<file path="src/rtl/riscv_multicycle_core.sv">
// Multi-cycle RV32I-subset core: IDLE/FETCH/DECODE/READ/EXEC/WB/HALT FSM, register file and ALU.
// Optional BEQ/BNE support is compiled in with `define BRANCH_EN.
module riscv_multicycle_core #(
    parameter int XLEN    = 32,
    parameter int PC_W    = 10,
    parameter int NREGS   = 32,
    parameter int DBG_REG = 31
) (
    input  logic            clk,
    input  logic            rst,
    input  logic            btn,
    input  logic            run_mode,
    output logic            imem_req,
    output logic [PC_W-1:0] imem_addr,
    input  logic            imem_ready,
    input  logic [31:0]     imem_data,
    output logic [PC_W-1:0] pc,
    output logic [2:0]      state,
    output logic [XLEN-1:0] alu_result,
    output logic            result_ready,
    output logic            inst_retired,
    output logic            halted,
    output logic            illegal,
    output logic [XLEN-1:0] dbg_reg
);
    localparam int RW = (NREGS > 1) ? $clog2(NREGS) : 1;
    localparam int SH = $clog2(XLEN);
    localparam logic [RW-1:0] DBG_IDX = RW'(DBG_REG);

    typedef enum logic [2:0] {
        S_IDLE = 3'd0, S_FETCH = 3'd1, S_DECODE = 3'd2, S_READ = 3'd3,
        S_EXEC = 3'd4, S_WB = 3'd5, S_HALT = 3'd6
    } state_t;

    state_t          st;
    logic [31:0]     ir;
    logic [XLEN-1:0] rf [NREGS];
    logic [XLEN-1:0] op_a, op_b, alu_out, imm;
    logic [2:0]      alu_op;
    logic            use_imm, wr_q, btn_q;
    logic [6:0]      opcode, f7;
    logic [2:0]      f3;
    logic [4:0]      rd_f, rs1_f, rs2_f;
    logic            d_legal, d_ecall, d_imm, d_wr;
    logic [2:0]      d_alu;
    logic [PC_W-1:0] pc_next;
`ifdef BRANCH_EN
    logic            d_br, br_q, br_ne_q;
    logic [12:0]     bimm;
    logic [31:0]     boff32;
    logic [PC_W-1:0] br_off;
`endif

    assign state     = st;
    assign imem_addr = pc;
    assign dbg_reg   = rf[DBG_IDX];

    assign opcode = ir[6:0];
    assign rd_f   = ir[11:7];
    assign f3     = ir[14:12];
    assign rs1_f  = ir[19:15];
    assign rs2_f  = ir[24:20];
    assign f7     = ir[31:25];
    assign imm    = {{(XLEN-12){ir[31]}}, ir[31:20]};

    function automatic logic reg_ok(input logic [4:0] idx);
        return (32'(idx) >> RW) == 32'd0;
    endfunction

    function automatic logic [2:0] alu_of(input logic [2:0] fn);
        case (fn)
            3'b000:  return 3'd0;
            3'b001:  return 3'd2;
            3'b100:  return 3'd4;
            3'b101:  return 3'd5;
            3'b110:  return 3'd6;
            3'b111:  return 3'd7;
            default: return 3'd3;
        endcase
    endfunction

    always_comb begin
        d_ecall = (ir == 32'h0000_0073);
        d_legal = 1'b0;
        d_alu   = alu_of(f3);
        d_imm   = 1'b0;
        d_wr    = 1'b0;
`ifdef BRANCH_EN
        d_br    = 1'b0;
`endif
        case (opcode)
            7'b0110011: begin
                d_wr    = 1'b1;
                d_legal = (f3 != 3'b011) && (f7 == 7'd0 || (f7 == 7'b0100000 && f3 == 3'b000))
                          && reg_ok(rs1_f) && reg_ok(rs2_f) && reg_ok(rd_f);
                if (f3 == 3'b000 && f7[5]) d_alu = 3'd1;
            end
            7'b0010011: begin
                d_wr    = 1'b1;
                d_imm   = 1'b1;
                d_legal = (f3 != 3'b001) && (f3 != 3'b011) && (f3 != 3'b101)
                          && reg_ok(rs1_f) && reg_ok(rd_f);
            end
`ifdef BRANCH_EN
            7'b1100011: begin
                d_br    = 1'b1;
                d_alu   = 3'd1;
                d_legal = (f3[2:1] == 2'b00) && !ir[8] && reg_ok(rs1_f) && reg_ok(rs2_f);
            end
`endif
            default: d_legal = 1'b0;
        endcase
    end

    always_comb begin
        alu_out = '0;
        case (alu_op)
            3'd0: alu_out = op_a + op_b;
            3'd1: alu_out = op_a - op_b;
            3'd2: alu_out = op_a << op_b[SH-1:0];
            3'd3: alu_out = {{(XLEN-1){1'b0}}, $signed(op_a) < $signed(op_b)};
            3'd4: alu_out = op_a ^ op_b;
            3'd5: alu_out = op_a >> op_b[SH-1:0];
            3'd6: alu_out = op_a | op_b;
            3'd7: alu_out = op_a & op_b;
            default: alu_out = '0;
        endcase
    end

`ifdef BRANCH_EN
    // B-immediate is a byte offset; drop the two low bits to get a word offset
    assign bimm   = {ir[31], ir[7], ir[30:25], ir[11:8], 1'b0};
    assign boff32 = {{21{bimm[12]}}, bimm[12:2]};
    always_comb begin
        pc_next = pc + PC_W'(1);
        if (br_q && ((alu_result == '0) != br_ne_q)) pc_next = pc + br_off;
    end
`else
    assign pc_next = pc + PC_W'(1);
`endif

    always_ff @(posedge clk or negedge rst) begin
        if (!rst) begin
            st           <= S_IDLE;
            pc           <= '0;
            ir           <= '0;
            op_a         <= '0;
            op_b         <= '0;
            alu_op       <= '0;
            use_imm      <= 1'b0;
            wr_q         <= 1'b0;
            btn_q        <= 1'b0;
            imem_req     <= 1'b0;
            alu_result   <= '0;
            result_ready <= 1'b0;
            inst_retired <= 1'b0;
            halted       <= 1'b0;
            illegal      <= 1'b0;
`ifdef BRANCH_EN
            br_q         <= 1'b0;
            br_ne_q      <= 1'b0;
            br_off       <= '0;
`endif
            for (int unsigned i = 0; i < NREGS; i++) rf[i] <= '0;
        end else begin
            btn_q        <= btn;
            result_ready <= 1'b0;
            inst_retired <= 1'b0;
            case (st)
                S_IDLE: if (run_mode || (btn && !btn_q)) begin
                    st       <= S_FETCH;
                    imem_req <= 1'b1;
                end
                S_FETCH: if (imem_ready) begin
                    ir       <= imem_data;
                    imem_req <= 1'b0;
                    st       <= S_DECODE;
                end
                S_DECODE: begin
                    if (d_ecall) begin
                        st     <= S_HALT;
                        halted <= 1'b1;
                    end else if (!d_legal) begin
                        st      <= S_HALT;
                        halted  <= 1'b1;
                        illegal <= 1'b1;
                    end else begin
                        st      <= S_READ;
                        alu_op  <= d_alu;
                        use_imm <= d_imm;
                        wr_q    <= d_wr && (rd_f != 5'd0);
`ifdef BRANCH_EN
                        br_q    <= d_br;
                        br_ne_q <= f3[0];
                        br_off  <= boff32[PC_W-1:0];
`endif
                    end
                end
                S_READ: begin
                    op_a <= rf[rs1_f[RW-1:0]];
                    op_b <= use_imm ? imm : rf[rs2_f[RW-1:0]];
                    st   <= S_EXEC;
                end
                S_EXEC: begin
                    alu_result   <= alu_out;
                    result_ready <= 1'b1;
                    inst_retired <= 1'b1;
                    st           <= S_WB;
                end
                S_WB: begin
                    if (wr_q) rf[rd_f[RW-1:0]] <= alu_result;
                    pc <= pc_next;
                    if (run_mode) begin
                        st       <= S_FETCH;
                        imem_req <= 1'b1;
                    end else begin
                        st <= S_IDLE;
                    end
                end
                S_HALT:  st <= S_HALT;
                default: st <= S_HALT;
            endcase
        end
    end
endmodule
</file>
<file path="config.mk">
export PLATFORM = asap7
export DESIGN_NAME = riscv_multicycle_core
export DESIGN_NICKNAME = d
export VERILOG_FILES = /design/src/rtl/riscv_multicycle_core.sv
export SDC_FILE = /design/constraint.sdc
export NUM_CORES = 2
export LEC_CHECK = 0
export ABC_AREA = 1
export BUFFER_PORTS_ARGS = -buffer_cell BUFx2_ASAP7_75t_R
export CAP_MARGIN = 20
export CORE_ASPECT_RATIO = 0.5
export CORE_MARGIN = 1.5
export CORE_UTILIZATION = 25
export CORNER = WC
export CTS_CLUSTER_DIAMETER = 8
export DETAILED_ROUTE_END_ITERATION = 12
export PLACE_DENSITY_LB_ADDON = 0.3
export SKIP_CTS_REPAIR_TIMING = 1
export SLEW_MARGIN = 10
export SYNTH_ARGS = -nofsm -noshare
export SYNTH_HDL_FRONTEND = slang
export SYNTH_SLANG_ARGS = --single-unit
</file>
<file path="constraint.sdc">
# times in ps, capacitances in fF
create_clock -name clk -period 775 [get_ports clk]
set_clock_uncertainty 10 [all_clocks]
set_input_delay 77.5 -clock clk [delete_from_list [all_inputs] [get_ports clk]]
set_output_delay 77.5 -clock clk [all_outputs]
set_load 5 [all_outputs]
</file>
==> metrics.txt <==
drt drc 0; Leak Pwr 14,800 nW; final core occ 27.4%; Mapped Cells 9,487; share of cells above drive strength 1 15.0%; Synthesis Warnings 1; most common cell after layout, fill and taps aside AO21x1; slew of the pin with the lowest slew margin 308 ps; Vias 97,700; post-synthesis async set-or-reset flop share 100%; DP HPWL 29,900 um; outcome finished, final reports clean; CP Buf/Inv Count 4; Tmin final 751 ps; crit-path most repeated cell INVx2; Worst EP required 898 ps; Netlist cell types 46; Setup TNS 0 ps; commonest cells after routing, fill and taps aside AO21x1, NOR2x1, DFFASRHQNx1, TIEHIx1, INVx1; Synth top area share 36.5%; Area growth syn-to-layout 9.03%; Critical Path Max Stage Delay 139 ps; max reg flops 992; fillcell total 21,700; top area cells in the synthesized netlist DFFASRHQNx1, AO21x1, NOR2x1, AOI21x1, BUFx2; clock latency on the worst-skew pair 163 ps; total gr overflow 0; via-per-instance ratio 8.72; pin count of the biggest net entering global routing 78; initial drt markers 2,500; setup violators final 0; CTS H-tree lvls 3; drt total wl 43,100 um; Die ar. 0.00533 mm2; IO Count 129; Max-cap violations 0; CP Data Arrival Time 873 ps; max_slew headroom 3.72%; DRT antenna net count 0; Clock transition at path regs 21 ps; FF-to-FF setup slack 24 ps; fin crit share 96.9%; Main synth FF type DFFASRHQNx1; maximum vdd drop 0.00280 V; first-pass GRT wire length 58,900 um; drt wl/cell 3.85 um; GRT Util Overall 9.31%; area leader, netlist DFFASRHQNx1; die width 102 um; Hold Fails Final Rpt 0; post-synthesis register bit count 1,175; die height 52.4 um; Rows 182; nets 10,500; fin. max-slew vios 0; Post-Syn Area 0.00122 mm2; clock sink total 1,175; n_diodes 0; Pwr Density 6050 mW/mm2; Avg Cell Area, Syn 0.129 um2; RSZ-0062 raised after global routing false; Hold Path Class in2reg; Starting Density 25.1%; Critical Path, Cell by Cell INVx2 > AND3x1 > INVx4 > NOR2x2 > INVx2 > BUFx2 > AOI21x1 > AOI22x1; PortBufs 128; register area share after synthesis 36.5%; CTS Buf Count 113; RD Place Congestion 0.601; M2 WL 16,400 um; Pwr Total 0.00804 W; clock tree buffer depth 3; largest reg by FF count rf; number of global-route vias before repair 80,700; Top Family by Delay on Critical Path buffers and inverters; Critical Path Slowest Stage Cell DFFASRHQNx1; drt pass-1 iters 6; Setup crit end kind flip-flop; M4 WL 5150 um; Peak Freq 1330 MHz; crit path max fanout 14; WS Path Type reg2reg; floorplan core area 0.00485 mm2; clock root cell BUFx24; M3 routed WL 20,600 um; CTS tree built; startpoint types flip-flop
==> report_power, final <==
| part | internal, W | leakage [nW] | total [W] | switching [W] |
|---|---|---|---|---|
| Combinational | 0.00165 | 11300 | 0.00485 | 0.00319 |
| Clock | 0.00128 | 1380 | 0.00201 | 0.000729 |
| Sequential | 0.000963 | 2190 | 0.00117 | 0.000207 |
==> cell usage after synthesis (all sizes together), types with 4 or more instances <==
cell type	n
AO21	2889
NOR2	1578
DFFASRHQN	1175
BUF	917
INV	603
NAND2	490
AOI21	473
OAI21	310
AND2	202
AOI221	131
AND3	129
OA21	118
OR3	72
AO22	54
AO32	52
XOR2	42
AO221	35
OAI22	35
AOI22	28
XNOR2	28
NAND3	27
OA211	20
OR2	19
AOI211	13
NOR3	13
AND4	10
MAJ	9
OA22	7
AND5	4
==> metal layers <==
| layer | share of wire [%] | vias to the layer above | GRT usage, % |
|---|---|---|---|
| M7 | 0 | - | 0 |
| M6 | 0.0046 | 0 | 0 |
| M5 | 2.1 | 6 | 1.25 |
| M4 | 12 | 603 | 3.12 |
| M3 | 48 | 7013 | 18.8 |
| M2 | 38 | 57200 | 22.0 |
| M1 | - | 32900 | - |
==> through the flow <==
step / cells / hold slack [ps] / cell area, um2 / worst slack [ps]
detailed placement: 10900 / 80.9 / 1250 / 47.6
CTS: 11100 / -111 / 1320 / 28.7
floorplan: 10700 / 39.3 / 1270 / 142
global placement: 10900 / 79.5 / 1250 / 41.7
finish: 11200 / 6.53 / 1330 / 24.3
global route: 11200 / 2.68 / 1330 / 16.6
==> area by class of cell <==
class	instances	area [um2]	area share, %
multi-input cells	6791	660	49.7
flip-flops and latches	1175	445	33.5
repair buffers	604	55.0	4.14
clock buffers	133	52.6	3.96
tie cells	1175	51.4	3.86
inverters	603	27.9	2.10
well taps	640	18.7	1.40
clock inverters	80	18.4	1.38
==> logic make-up (layout without fill, tap and decap cells) <==
family / Yosys count / in the layout / share of synthesized area [%]
and+or+nand+nor: 2545 / 2545 / 18.8
buffers and inverters: 1520 / 1420 / 9.33
adders and majority gates: 11 / 11 / 0.130
DFF: 1175 / 1175 / 36.5
AOI/OAI and AO/OA: 4165 / 4165 / 34.3
xor gates and xnor gates: 70 / 70 / 0.922
other: 1 / 1175 / 0.00359
==> worst paths after layout <==
| check | from | depth (start not counted) | to |
|---|---|---|---|
| max | state[1]$_DFFE_PN0P_ | 8 | op_b[27]$_DFFE_PN0P_ |
| min | imem_data[17] | 5 | ir[17]$_DFFE_PN0P_ |
| max reg2reg | state[1]$_DFFE_PN0P_ | 8 | op_b[27]$_DFFE_PN0P_ |
| min reg2reg | imem_addr[9]$_DFFE_PN0P_ | 1 | imem_addr[9]$_DFFE_PN0P_ |
| max in group asynchronous | rst | 4 | rf[285]$_DFFE_PN0P_ |
| min in group asynchronous | rst | 3 | state[1]$_DFFE_PN0P_ |
==> worst min-delay path, delay by kind of cell <==
family | cells | cell delay (ps)
compound gates | 1 | 26
simple gates | 1 | 24
buf+inv | 3 | 75
No activity file was read; power rests on OpenSTA's default activity.
